$ cat src/rtl/msi_cpu_controller_pkg.sv
// Shared MSI coherence types: line states and bus commands used by the
// cache unit, the snoop controller and the CPU-side controller.
package msi_cpu_controller_pkg;

  typedef enum logic [1:0] {
    MSI_INVALID  = 2'd0,
    MSI_SHARED   = 2'd1,
    MSI_MODIFIED = 2'd2
  } msi_state_t;

  typedef enum logic [2:0] {
    BUS_NONE           = 3'd0,
    BUS_READ           = 3'd1,
    BUS_READ_EXCLUSIVE = 3'd2,
    BUS_INVALIDATE     = 3'd3,
    BUS_WRITE_BACK     = 3'd4
  } bus_cmd_t;

  // A write fill takes ownership so the pending write can land without another bus trip.
  function automatic bus_cmd_t fill_command(input logic is_write);
    return is_write ? BUS_READ_EXCLUSIVE : BUS_READ;
  endfunction

  function automatic msi_state_t fill_state(input logic is_write);
    return is_write ? MSI_MODIFIED : MSI_SHARED;
  endfunction

endpackage

$ cat src/rtl/msi_cpu_controller.sv
// CPU-side MSI cache controller: serves hits combinationally and sequences
// write-back, line fill and upgrade-invalidate transactions on the bus.
module msi_cpu_controller
  import msi_cpu_controller_pkg::*;
#(
  parameter int TAG_WIDTH    = 6,
  parameter int INDEX_WIDTH  = 4,
  parameter int OFFSET_WIDTH = 2,
  parameter int DATA_WIDTH   = 16
) (
  input  logic                                         clock,
  input  logic                                         reset,
  input  logic                                         cpu_read,
  input  logic                                         cpu_write,
  input  logic [TAG_WIDTH+INDEX_WIDTH+OFFSET_WIDTH-1:0] cpu_address,
  input  logic [DATA_WIDTH-1:0]                        cpu_data_in,
  output logic [DATA_WIDTH-1:0]                        cpu_data_out,
  output logic                                         cpu_function_complete,
  output logic [INDEX_WIDTH-1:0]                       cache_index,
  output logic [OFFSET_WIDTH-1:0]                      cache_offset,
  output logic [TAG_WIDTH-1:0]                         cache_tag_in,
  input  logic [TAG_WIDTH-1:0]                         cache_tag_out,
  input  logic [1:0]                                   cache_state_out,
  input  logic                                         cache_hit,
  input  logic [DATA_WIDTH-1:0]                        cache_data_out,
  output logic [DATA_WIDTH-1:0]                        cache_data_in,
  output logic [1:0]                                   cache_state_in,
  output logic                                         cache_write_tag,
  output logic                                         cache_write_state,
  output logic                                         cache_write_data,
  output logic                                         bus_request,
  input  logic                                         bus_grant,
  output logic [2:0]                                   bus_command,
  output logic [TAG_WIDTH+INDEX_WIDTH+OFFSET_WIDTH-1:0] bus_address,
  output logic [DATA_WIDTH-1:0]                        bus_data_out,
  input  logic [DATA_WIDTH-1:0]                        bus_data_in,
  input  logic                                         bus_ack
);

  localparam logic [1:0] IDLE       = 2'd0;
  localparam logic [1:0] WRITE_BACK = 2'd1;
  localparam logic [1:0] FILL       = 2'd2;
  localparam logic [1:0] INVALIDATE = 2'd3;

  localparam logic [OFFSET_WIDTH-1:0] LAST_WORD = {OFFSET_WIDTH{1'b1}};

  logic [1:0]              state, state_next;
  logic [OFFSET_WIDTH-1:0] counter, counter_next;
  logic                    is_write, is_read;
  logic [TAG_WIDTH-1:0]    req_tag;
  logic [INDEX_WIDTH-1:0]  req_index;
  logic [OFFSET_WIDTH-1:0] req_offset;

  assign is_write   = cpu_write;
  assign is_read    = cpu_read & ~cpu_write;
  assign req_offset = cpu_address[OFFSET_WIDTH-1:0];
  assign req_index  = cpu_address[OFFSET_WIDTH+INDEX_WIDTH-1:OFFSET_WIDTH];
  assign req_tag    = cpu_address[TAG_WIDTH+INDEX_WIDTH+OFFSET_WIDTH-1:OFFSET_WIDTH+INDEX_WIDTH];

  always_comb begin
    state_next            = state;
    counter_next          = counter;
    cpu_data_out          = '0;
    cpu_function_complete = 1'b0;
    cache_index           = req_index;
    cache_offset          = req_offset;
    cache_tag_in          = req_tag;
    cache_data_in         = '0;
    cache_state_in        = MSI_INVALID;
    cache_write_tag       = 1'b0;
    cache_write_state     = 1'b0;
    cache_write_data      = 1'b0;
    bus_request           = 1'b0;
    bus_command           = BUS_NONE;
    bus_address           = {req_tag, req_index, counter};
    bus_data_out          = '0;

    // Reset overrides everything so no strobe or bus command escapes mid-transfer.
    if (reset) begin
      state_next   = IDLE;
      counter_next = '0;
    end else begin
      bus_request = (state != IDLE);
      case (state)
        IDLE: begin
          if (is_write && cache_hit) begin
            if (cache_state_out == MSI_MODIFIED) begin
              cache_write_data      = 1'b1;
              cache_data_in         = cpu_data_in;
              cpu_function_complete = 1'b1;
            end else begin
              state_next = INVALIDATE;
            end
          end else if (is_read && cache_hit) begin
            cpu_data_out          = cache_data_out;
            cpu_function_complete = 1'b1;
          end else if (is_write || is_read) begin
            counter_next = '0;
            state_next   = (cache_state_out == MSI_MODIFIED) ? WRITE_BACK : FILL;
          end else begin
            state_next = IDLE;
          end
        end

        INVALIDATE: begin
          if (bus_grant) begin
            bus_command           = BUS_INVALIDATE;
            cache_write_data      = 1'b1;
            cache_data_in         = cpu_data_in;
            cache_write_state     = 1'b1;
            cache_state_in        = MSI_MODIFIED;
            cpu_function_complete = 1'b1;
            state_next            = IDLE;
          end else begin
            state_next = INVALIDATE;
          end
        end

        WRITE_BACK: begin
          cache_offset = counter;
          bus_address  = {cache_tag_out, req_index, counter};
          if (bus_grant) begin
            bus_command  = BUS_WRITE_BACK;
            bus_data_out = cache_data_out;
            if (bus_ack) begin
              counter_next = counter + OFFSET_WIDTH'(1);
              if (counter == LAST_WORD) begin
                state_next = FILL;
              end else begin
                state_next = WRITE_BACK;
              end
            end else begin
              state_next = WRITE_BACK;
            end
          end else begin
            state_next = WRITE_BACK;
          end
        end

        FILL: begin
          cache_offset = counter;
          if (bus_grant) begin
            bus_command = fill_command(is_write);
            if (bus_ack) begin
              cache_write_data = 1'b1;
              cache_data_in    = bus_data_in;
              counter_next     = counter + OFFSET_WIDTH'(1);
              // Tag and state land with the last word; the request then completes as a hit in IDLE.
              if (counter == LAST_WORD) begin
                cache_write_tag   = 1'b1;
                cache_write_state = 1'b1;
                cache_state_in    = fill_state(is_write);
                state_next        = IDLE;
              end else begin
                state_next = FILL;
              end
            end else begin
              state_next = FILL;
            end
          end else begin
            state_next = FILL;
          end
        end

        default: begin
          state_next   = IDLE;
          counter_next = '0;
        end
      endcase
    end
  end

  // State and word-counter registers.
  always_ff @(posedge clock) begin
    if (reset) begin
      state   <= IDLE;
      counter <= '0;
    end else begin
      state   <= state_next;
      counter <= counter_next;
    end
  end

endmodule
$ cat config.mk
export PLATFORM = asap7
export DESIGN_NAME = msi_cpu_controller
export DESIGN_NICKNAME = d
export VERILOG_FILES = /design/src/rtl/msi_cpu_controller_pkg.sv /design/src/rtl/msi_cpu_controller.sv
export SDC_FILE = /design/constraint.sdc
export NUM_CORES = 1
export LEC_CHECK = 0
export ABC_AREA = 1
export BUFFER_PORTS_ARGS = -buffer_cell BUFx2_ASAP7_75t_R
export CELL_PAD_IN_SITES_DETAIL_PLACEMENT = 0
export CELL_PAD_IN_SITES_GLOBAL_PLACEMENT = 2
export CORE_UTILIZATION = 20
export CORNER = TC
export CTS_CLUSTER_DIAMETER = 10
export DETAILED_ROUTE_END_ITERATION = 7
export PLACE_DENSITY = 0.95
export SYNTH_ARGS = -nofsm -noshare
export SYNTH_HDL_FRONTEND = slang
export SYNTH_SLANG_ARGS = --single-unit
$ cat constraint.sdc
# times in ps, capacitances in fF
create_clock -name clock -period 320 [get_ports clock]
set_input_delay 32 -clock clock [delete_from_list [all_inputs] [get_ports clock]]
set_output_delay 32 -clock clock [all_outputs]
set_load 0.5 [all_outputs]
== Word level (Yosys, flattened, before mapping) ==
Cells that the tools add are included.
Operators by class
  $add $sub $neg: 1
  equal/unequal tests: 12
  muxes and demuxes: 69
  bitwise logic cells: 2
  reduce and logical (&&, ||, !) cells: 9
Operator list (number)
  16-bit two-way mux: 13
  2-bit two-way mux: 28
  16-bit one-hot mux with 3 select lines: 1
  12-bit two-way mux: 2
  1-bit two-way mux: 16
  3-bit one-hot mux with 3 select lines: 1
  2-bit equality test, second input constant: 4
  2-bit one-hot mux with 2 select lines: 2
  2-bit one-hot mux with 4 select lines: 1
  3-bit two-way mux: 2
  2-bit inequality test, second input constant: 3
  3-bit inequality test, second input constant: 2
  6-bit AND reduction: 1
  2-bit by 1-bit inequality test with 1-bit output, second input constant: 2
  1-bit one-hot mux with 2 select lines: 2
  2-bit nonzero test: 2
  1-bit one-hot mux with 3 select lines: 1
  2-bit by 1-bit adder with 2-bit output, second input constant: 1
  2-bit by 1-bit equality test with 1-bit output, second input constant: 1
  1-bit logical AND: 2
  2-bit zero test: 1
  2-bit AND reduction: 1
  2-bit OR reduction: 1
  1-bit AND: 1
  2 further kinds: 2
Storage, ports and cells
  register bits: 4
  bits of input ports: 75
  output and inout port bits: 82

== Logic depth before layout (Yosys ltp) ==
Gate-level depths: netlist of run 1.
  depth in word-level cells: 7
  mapped depth: 7
  depth with buffers taken out: 6

== Worst setup path after synthesis of run 1 ==
No wires, ideal clock.
  path type: reg-to-output
  start point: register state[1]
  end point: output cache_data_in[10]
  arrival time: 195.2 ps
  data required time: 288.0 ps
  setup slack: 92.8 ps
  cell stages (with the launch flop): 7
  buffers on the path: 2
  cell sequence: DFFHQNx1 > BUFx12f > AND2x4 > NAND3x2 > BUFx6f > AO21x1 > AOI21x1
Between the ends
  longest elaborated chain between the ends: 3
  elaborated cells on any way between the ends: 5
RTL lines
  start: declaration: line msi_cpu_controller.sv:47  | logic [1:0] state, state_next;
  start signal: assignment: line msi_cpu_controller.sv:179  | state <= state_next;
  2-bit equality test or 2-bit zero test (tied branches): line msi_cpu_controller.sv:84  | case (state)
  16-bit one-hot mux with 3 select lines (*): line msi_cpu_controller.sv:84
  16-bit two-way mux (*): line msi_cpu_controller.sv:79  | if (reset) begin
  end: declaration: line msi_cpu_controller.sv:26  | output logic [DATA_WIDTH-1:0] cache_data_in,
Mark *: on every way between the ends. The rest lies on a longest branch, timed or not.

== Worst setup path in the final report of run 1 ==
  start point: register state[0]
  end point: output cpu_function_complete
Between the ends
  longest elaborated chain between the ends: 3
  elaborated cells on any way between the ends: 4
RTL lines
  2-bit equality test or 2-bit zero test (tied branches): line msi_cpu_controller.sv:84
  1-bit one-hot mux with 2 select lines (*): line msi_cpu_controller.sv:84
  1-bit two-way mux (*): line msi_cpu_controller.sv:79
  end: declaration: line msi_cpu_controller.sv:18  | output logic cpu_function_complete,
Marks and branches as above.

==> impl_metrics.py, run 1 <==
metrics = {
    "yosys": {
        "ys_warn_count": 1,
        "yosys_register_bits": 4,
        "synthesis.area_um2": 21.1,
        "synth.net_count": 297,
        "synth_async_sr_flop_share": 0,
        "post_synth.cell_area_avg_um2": 0.0950,
        "ys_types": 26,
        "synth_seq_area_share": 0.0553,
        "synthCells": 222,
        "synth-main-ff-cell": "DFFHQNx1_ASAP7_75t_R",
    },
    "critical_path": {
        "number_of_stages_on_the_worst_setup_path": 5,
        "critPathArrivalTime_ps": 278,
        "worstPathMaxFanout": 19,
        "reg2reg_to": "state[1]",
        "critPathMaxStageDelay_ps": 82,
        "worst-path-buf-inv": 1,
        "rr_worst_depth": 5,
        "cpLargestDelayFamily": "simple AND/OR/NAND/NOR gates",
        "worst_setup_path_start_kind": "register",
        "crit_path_top_delay_cell": "DFFHQNx2_ASAP7_75t_R",
        "regToRegSetupSlack_ps": 76,
        "r2r-start": "state[0]",
        "cp_launch_point": "state[0]",
        "criticalPathCategory": "reg2out",
        "cp_cell_sequence": "AND2x4, NAND3x2, AND2x2, AOI21x1, BUFx2",
        "worstSetupEndpointType": "output pin",
        "worstPathRequired_ps": 288,
        "worst_setup_path_endpoint": "cpu_function_complete",
    },
    "place": {
        "finalWeightedCongestion": 0.523,
        "dp_worst_setup_slack_ps": 36.9,
        "detailedPlacementHpwl_um": 608,
        "place.port_buffers": 144,
    },
    "global_routing": {
        "globalRouteOverflowTotal": 0,
        "global_route_wire_length_before_repair_mm": 1.09,
        "grt_pass1_vias": 2425,
        "grt_util_all_layers": 0.0543,
        "pin_count_of_the_biggest_net_entering_global_routing": 31,
    },
    "finish": {
        "syn2layout_area_growth_pct": 52.8,
        "nNetsFinal": 425,
        "mostFrequentLayoutCells": "BUFx2_ASAP7_75t_R (147), AND3x1_ASAP7_75t_R (36), INVx1_ASAP7_75t_R (29)",
        "drive_above_1_share": 0.529,
        "antennaDiodeCount": 0,
        "layout_commonest_cell": "BUFx2_ASAP7_75t_R",
    },
    "timing": {
        "finalCritPeriodShare": 0.967,
        "rsz_0062_raised_after_global_routing": "no",
        "timing.final.max_slew_violations": 0,
        "final-setup-viol-count": 0,
        "tns_ps": 0,
        "fmax_ghz": 3.23,
        "max_slew_margin": 0.753,
        "timing_worst_slew_pin_value_ps": 79.0,
        "postLayoutSetupSlackWorst_ps": 10.5,
        "final_period_minus_worst_setup_slack_ps": 310,
        "clock-skew-final_ps": 1.22,
        "hold_viol_final": 0,
    },
    "floorplan": {
        "boundaryPins": 157,
        "die_height_um": 12.3,
        "start_util": 0.207,
        "design.core.area_um2": 102,
        "die-area_um2": 150,
        "die-width_um": 12.3,
        "fp-row-count": 37,
    },
    "drt": {
        "ant_nets": 0,
        "drt_iter0_drc": 28,
        "m2_length_um": 244,
        "route.top_layer_used": "M5",
        "via_count": 2337,
        "drc_violation_count_after_routing": 0,
        "dr_wl_m4_um": 91,
        "drt_pre_antenna_iters": 2,
        "routedWlPerCell_um": 1.68,
        "post_dr_vias_cell": 5.54,
        "routed_wirelength_um": 711,
        "detailroute.wirelength.m3_um": 302,
    },
    "cts": {
        "holdBufCountCts": 0,
        "tritoncts": "done",
        "cts-buffers-inserted": 3,
        "cts_sinks": 4,
        "htree_num_levels": 1,
        "cts.root.buffer_cell": "BUFx2_ASAP7_75t_R",
        "ctsLongestPathBuffers": 2,
        "cts.clk_slew.worst_paths_ps": 10,
        "insertion_delay_ps": 34,
    },
    "power": {
        "vdd_ir_drop_max_mv": 1.25,
        "powerDensity_nw_per_um2": 3950,
        "cellLeakagePower_nw": 31.6,
    },
    "flow_run": {
        "max-cap-violations": 0,
    },
    "hold_path": {
        "worst_hold_path_type": "in2reg",
    },
    "outcome": {
        "run_status": "completed",
    },
}
==> cell families (layout without fill, tap and decap cells) <==
logic type	count (synthesis)	count (layout)	share of synthesized area
AND/OR/NAND/NOR	96	96	0.441
buffers and inverters	62	188	0.198
AO/OA/AOI/OAI	60	60	0.306
flip-flops	4	4	0.0553
==> cell usage after synthesis, types with 4 or more instances <==
master	count	area share
AND3x1_ASAP7_75t_R	37	0.15
INVx1_ASAP7_75t_R	29	0.060
AOI21x1_ASAP7_75t_R	25	0.14
BUFx2_ASAP7_75t_R	24	0.083
NAND2x1_ASAP7_75t_R	24	0.10
AO21x1_ASAP7_75t_R	17	0.071
NOR2x1_ASAP7_75t_R	11	0.046
OA21x2_ASAP7_75t_R	8	0.039
OAI21x1_ASAP7_75t_R	7	0.039
OR4x1_ASAP7_75t_R	7	0.034
AND2x2_ASAP7_75t_R	6	0.025
DFFHQNx1_ASAP7_75t_R	4	0.055
==> per-stage QoR <==
| step | hold WS [ps] | util | instances | power [mW] | cell area, um2 |
|---|---|---|---|---|---|
| floorplan | 57.2 | - | 222 | 0.0842 | 21.1 |
| global placement | 64.0 | 0.312 | 417 | 0.112 | 31.8 |
| detailed placement | 64.0 | 0.312 | 417 | 0.112 | 31.8 |
| CTS | 47.2 | 0.314 | 420 | 0.128 | 32.0 |
| global route | 48.8 | 0.316 | 422 | 0.134 | 32.2 |
| finish | 47.2 | 0.316 | 422 | 0.127 | 32.2 |
==> area by class of cell <==
class	count	area, um2
Clock buffer	3	0.219
Fill cell	531	69.7
Inverter	32	1.50
Multi-Input combinational cell	156	15.7
Sequential cell	4	1.20
Tap cell	74	2.16
Timing Repair Buffer	153	11.4
==> how the worst min path moves through the flow <==
stage | startpoint | to | slack [ps] | cells past startpoint
global route | cache_hit | counter[0] | 49 | 4
CTS | cache_hit | counter[0] | 47 | 4
global placement | cpu_address[5] | bus_address[5] | 64 | 0
detailed placement | cpu_address[5] | bus_address[5] | 64 | 0
finish | cache_hit | counter[0] | 47 | 4
floorplan | reset | state[0] | 57 | 2
==> worst min-delay path, cell delays in order <==
cell,delay (ps)
BUFx2_ASAP7_75t_R,18
AOI21x1_ASAP7_75t_R,15
NAND3x1_ASAP7_75t_R,17
AOI21x1_ASAP7_75t_R,10
==> report_power, final <==
| group | switching [mW] | internal, mW |
|---|---|---|
| Clock | 0.00570 | 0.00941 |
| Combinational | 0.0472 | 0.0425 |
| Sequential | 0.00439 | 0.0181 |
==> registers in the layout, summed over array words and instances (netlist names) <==
register and count:
counter 2, state 2
==> routing by layer <==
metal  up-vias  track usage
M2        1089        0.114
M5           0       0.0278
M4          98       0.0229
M1         975            -
M6           0            0
M3         175        0.102
M7           -            0
==> repair_timing <==
action                                  CTS  global route
pin swaps                                 0             1
endpoints found under the setup margin    3             7
setup buffers                             0             2
gates resized for setup                   2             1
gates cloned                              0             0
(Power assumes the default switching activity.)
==> run 2, diff against run 1 <==
==> constraint.sdc (replaced) <==
# times in ps, capacitances in fF
create_clock -name clock -period 380 [get_ports clock]
set_input_delay 38 -clock clock [delete_from_list [all_inputs] [get_ports clock]]
set_output_delay 38 -clock clock [all_outputs]
set_load 0.5 [all_outputs]
==> impl_metrics.py, run 2 (synthesis results as in run 1) <==
metrics = {
    "drt": {
        "m2_length_um": 249,
        "ant_nets": 0,
        "dr_wl_m4_um": 92,
        "via_count": 2383,
        "routed_wirelength_um": 713,
        "drc_violation_count_after_routing": 0,
        "drt_pre_antenna_iters": 2,
        "routedWlPerCell_um": 1.71,
        "detailroute.wirelength.m3_um": 301,
        "post_dr_vias_cell": 5.71,
        "route.top_layer_used": "M5",
        "drt_iter0_drc": 26,
    },
    "hold_path": {
        "min_to": "counter[1]",
        "worst_hold_path_type": "in2reg",
        "min_from": "cache_hit",
        "hold_depth": 4,
    },
    "place": {
        "finalWeightedCongestion": 0.532,
        "detailedPlacementHpwl_um": 602,
        "place.port_buffers": 144,
        "dp_worst_setup_slack_ps": 72.7,
        "number_of_placed_instances_with_taps_included": 414,
    },
    "finish": {
        "syn2layout_area_growth_pct": 50.0,
        "largest_registers_in_the_final_layout": "counter: 2 flops, state: 2 flops",
        "final_util": 0.310,
        "stdcell_count": 417,
        "antennaDiodeCount": 0,
        "nNetsFinal": 420,
        "layout_commonest_cell": "BUFx2_ASAP7_75t_R",
        "fillers": 540,
        "mostFrequentLayoutCells": "BUFx2_ASAP7_75t_R (147), AND3x1_ASAP7_75t_R (37), INVx1_ASAP7_75t_R (29)",
        "drive_above_1_share": 0.513,
    },
    "power": {
        "finalPower_mw": 0.105,
        "powerDensity_nw_per_um2": 3330,
        "vdd_ir_drop_max_mv": 0.825,
        "cellLeakagePower_nw": 30.4,
    },
    "floorplan": {
        "start_util": 0.207,
        "die-area_um2": 150,
        "die_height_um": 12.3,
        "design.core.area_um2": 102,
        "die-width_um": 12.3,
        "fp-row-count": 37,
        "boundaryPins": 157,
    },
    "timing": {
        "timing_worst_slew_pin_value_ps": 147,
        "clock-skew-final_ps": 1.24,
        "postLayoutSetupSlackWorst_ps": 35.1,
        "timing.final.max_slew_violations": 0,
        "tns_ps": 0,
        "hold_viol_final": 0,
        "rsz_0062_raised_after_global_routing": "no",
        "fmax_ghz": 2.90,
        "final_period_minus_worst_setup_slack_ps": 345,
        "final-setup-viol-count": 0,
        "max_slew_margin": 0.540,
        "finalCritPeriodShare": 0.908,
    },
    "global_routing": {
        "global_route_wire_length_before_repair_mm": 1.08,
        "grt_util_all_layers": 0.0541,
        "globalRouteOverflowTotal": 0,
        "pin_count_of_the_biggest_net_entering_global_routing": 31,
        "grt_pass1_vias": 2342,
    },
    "cts": {
        "tritoncts": "done",
        "cts.root.buffer_cell": "BUFx2_ASAP7_75t_R",
        "cts.repair.resized": 0,
        "holdBufCountCts": 0,
        "cts-buffers-inserted": 3,
        "cts_sinks": 4,
        "htree_num_levels": 1,
        "insertion_delay_ps": 35,
        "cts.clk_slew.worst_paths_ps": 10,
        "cts_setup_buffers": 0,
        "ctsLongestPathBuffers": 2,
    },
    "critical_path": {
        "critPathArrivalTime_ps": 307,
        "worstPathMaxFanout": 22,
        "reg2reg_to": "counter[0]",
        "critPathMaxStageDelay_ps": 89,
        "regToRegSetupSlack_ps": 128,
        "cpLargestDelayFamily": "simple AND/OR/NAND/NOR gates",
        "worstPathRequired_ps": 342,
        "worst-path-buf-inv": 2,
        "rr_worst_depth": 6,
        "r2r-start": "state[0]",
        "worstSetupEndpointType": "output pin",
        "crit_path_top_delay_cell": "AND3x1_ASAP7_75t_R",
        "criticalPathCategory": "reg2out",
        "cp_cell_sequence": "INVx1, AND3x1, AND3x1, BUFx2",
        "crit_path_frequent_cell": "AND3x1_ASAP7_75t_R",
        "worst_setup_path_start_kind": "register",
    },
    "flow_run": {
        "max-cap-violations": 0,
    },
    "outcome": {
        "run_status": "completed",
    },
}
run 2: worst register-to-register path, stage delays in order (launching register included):
cell                  delay [ps]
DFFHQNx1_ASAP7_75t_R          82
BUFx3_ASAP7_75t_R             41
NAND2x1_ASAP7_75t_R           22
NOR2x1_ASAP7_75t_R            33
AOI21x1_ASAP7_75t_R           26
NAND3x1_ASAP7_75t_R           16
AOI21x1_ASAP7_75t_R           14
run 2: worst max-delay path by stage:
stage,start,slack (ps),depth (start not counted),endpoint
after floorplan,state[1],147,6,cache_data_in[10]
after global placement,state[1],77,5,cpu_function_complete
after detailed placement,state[0],73,4,bus_data_out[4]
after CTS,state[0],34,4,bus_data_out[6]
after global routing,state[0],18,4,bus_data_out[1]
final,state[0],35,4,bus_data_out[5]
run 2: layer usage:
layer | vias to the layer above | global-route usage
M4 | 91 | 0.0253
M1 | 965 | -
M6 | 0 | 0
M2 | 1140 | 0.115
M5 | 0 | 0.0250
M7 | - | 0
M3 | 187 | 0.101
run 2: final cells by class:
class	instances	area, um2	share of cell area
multi-input combinational	156	15.7	0.497
timing repair buffer	148	10.8	0.343
clock buffer	3	0.219	0.00692
sequential	4	1.17	0.0369
inverter	32	1.50	0.0475
tap	74	2.16	0.0682
run 2: stage by stage:
step | hold slack, ps | instance area (um2)
final | 51.9 | 31.6
after global routing | 52.4 | 31.6
after CTS | 51.3 | 31.6
after detailed placement | 76.0 | 31.4
after global placement | 76.0 | 31.4
after floorplan | 63.2 | 21.1
run 2: power by group:
| part | total (mW) | internal, mW | switching (mW) |
|---|---|---|---|
| clock network | 0.0133 | 0.00794 | 0.00538 |
| logic | 0.0733 | 0.0343 | 0.0390 |
| registers | 0.0188 | 0.0150 | 0.00386 |
| total | 0.105 | 0.0572 | 0.0482 |
==> run 3, diff against run 2 <==
--- a/config.mk
+++ b/config.mk
@@ -14,6 +14,7 @@
 export CTS_CLUSTER_DIAMETER = 10
 export DETAILED_ROUTE_END_ITERATION = 7
 export PLACE_DENSITY = 0.95
+export REMOVE_ABC_BUFFERS = 1
 export SYNTH_ARGS = -nofsm -noshare
 export SYNTH_HDL_FRONTEND = slang
 export SYNTH_SLANG_ARGS = --single-unit
==> impl_metrics.py, run 3 (synthesis results as in run 1) <==
metrics = {
    "finish": {
        "largest_registers_in_the_final_layout": "counter: 2 flops, state: 2 flops",
        "layout_commonest_cell": "BUFx2_ASAP7_75t_R",
        "final_util": 0.310,
        "antennaDiodeCount": 0,
        "mostFrequentLayoutCells": "BUFx2_ASAP7_75t_R (147), AND3x1_ASAP7_75t_R (37), INVx1_ASAP7_75t_R (29)",
        "sequential_cell_area_um2": 1.17,
        "multi_input_area_um2": 15.7,
        "drive_above_1_share": 0.513,
        "nNetsFinal": 420,
        "syn2layout_area_growth_pct": 50.0,
        "fillers": 551,
    },
    "power": {
        "power.share.sequential": 0.177,
        "switchingPower_mw": 0.0478,
        "cellLeakagePower_nw": 30.4,
        "intPower_mw": 0.0572,
        "powerDensity_nw_per_um2": 3320,
        "vdd_ir_drop_max_mv": 0.920,
        "comb_power_share": 0.703,
        "netSwitchingFraction": 0.455,
        "clkPwrFrac": 0.120,
    },
    "drt": {
        "dr_wl_m4_um": 117,
        "m2_length_um": 264,
        "via_count": 2340,
        "drt_pre_antenna_iters": 2,
        "drt_iter0_drc": 32,
        "post_dr_vias_cell": 5.61,
        "detailroute.wirelength.m3_um": 289,
        "drc_violation_count_after_routing": 0,
        "routed_wirelength_um": 740,
        "ant_nets": 0,
        "routedWlPerCell_um": 1.77,
    },
    "hold_path": {
        "worst_hold_path_type": "in2reg",
    },
    "timing": {
        "rsz_0062_raised_after_global_routing": "no",
        "final_period_minus_worst_setup_slack_ps": 339,
        "final-setup-viol-count": 0,
        "clock-skew-final_ps": 1.12,
        "hold_viol_final": 0,
        "fmax_ghz": 2.95,
        "timing.final.max_slew_violations": 0,
        "finalCritPeriodShare": 0.893,
        "max_slew_margin": 0.525,
        "tns_ps": 0,
        "timing_worst_slew_pin_value_ps": 152,
    },
    "cts": {
        "cts.root.buffer_cell": "BUFx2_ASAP7_75t_R",
        "cts.clk_slew.worst_paths_ps": 9,
        "cts_sinks": 4,
        "holdBufCountCts": 0,
        "tritoncts": "done",
        "insertion_delay_ps": 34,
        "cts_setup_buffers": 0,
        "htree_num_levels": 1,
        "ctsLongestPathBuffers": 2,
        "cts.repair.resized": 0,
        "cts-buffers-inserted": 3,
    },
    "floorplan": {
        "boundaryPins": 157,
        "design.core.area_um2": 102,
        "fp-row-count": 37,
        "die_height_um": 12.3,
        "start_util": 0.207,
        "die-width_um": 12.3,
        "die-area_um2": 150,
    },
    "global_routing": {
        "m3_usage": 0.0996,
        "globalRouteOverflowTotal": 0,
        "grt-busiest-layer": "M2",
        "global_route_wire_length_before_repair_mm": 1.10,
        "use_m4": 0.0303,
        "use_m2": 0.119,
        "pin_count_of_the_biggest_net_entering_global_routing": 23,
        "grt_pass1_vias": 2300,
        "grt_util_all_layers": 0.0556,
    },
    "critical_path": {
        "critPathArrivalTime_ps": 301,
        "worstSetupEndpointType": "output pin",
        "criticalPathCategory": "reg2out",
        "worstPathMaxFanout": 22,
        "worst_setup_path_start_kind": "register",
        "worstPathRequired_ps": 342,
    },
    "outcome": {
        "run_status": "completed",
    },
    "place": {
        "finalWeightedCongestion": 0.510,
        "place.port_buffers": 144,
        "detailedPlacementHpwl_um": 625,
    },
    "flow_run": {
        "max-cap-violations": 0,
    },
}
run 3: routing by layer:
| layer | share of wire | vias up |
|---|---|---|
| M1 | - | 965 |
| M2 | 0.36 | 1120 |
| M3 | 0.39 | 181 |
| M4 | 0.16 | 68 |
| M5 | 0.091 | 6 |
| M6 | 0.0014 | 0 |
| M7 | 0 | - |
run 3: final cells by class:
class | instances | share of cell area
multi-input combinational | 156 | 0.497
timing repair buffer | 148 | 0.343
tap | 74 | 0.0682
inverter | 32 | 0.0475
sequential | 4 | 0.0369
clock buffer | 3 | 0.00692
run 3: final timing paths:
kind	startpoint	to	slack, ps	depth (start not counted)
setup / recovery	state[0]	bus_data_out[11]	41	4
hold / removal	reset	counter[1]	41	2
setup reg to reg	state[1]	counter[0]	140	5
hold reg to reg	counter[1]	counter[1]	83	3
run 3: through the flow:
step / power (mW) / hold slack, ps / instances / setup WS, ps / area (um2)
after floorplan: 0.0601 / 32.7 / 192 / 95.5 / 18.4
after global placement: 0.0930 / 76.0 / 414 / 82.4 / 31.4
after detailed placement: 0.0935 / 76.0 / 414 / 79.9 / 31.4
after CTS: 0.106 / 40.8 / 417 / 42.1 / 31.6
after global routing: 0.110 / 42.9 / 417 / 27.7 / 31.6
final: 0.105 / 40.8 / 417 / 40.8 / 31.6
run 3: worst max-delay path: stages, from the launching register on:
cell and delay (ps):
DFFHQNx1_ASAP7_75t_R 76, INVx1_ASAP7_75t_R 31, AND3x1_ASAP7_75t_R 89, AND3x1_ASAP7_75t_R 46, BUFx2_ASAP7_75t_R 19
run 3: power groups by stage:
stage | Combinational, mW | Sequential [mW] | Clock (mW)
5_1_grt | 0.0782 | 0.0187 | 0.0133
2_1_floorplan | 0.0408 | 0.0193 | 0
3_5_place_dp | 0.0747 | 0.0188 | 0
6_report | 0.0738 | 0.0186 | 0.0126
4_1_cts | 0.0749 | 0.0186 | 0.0128
3_3_place_gp | 0.0742 | 0.0187 | 0
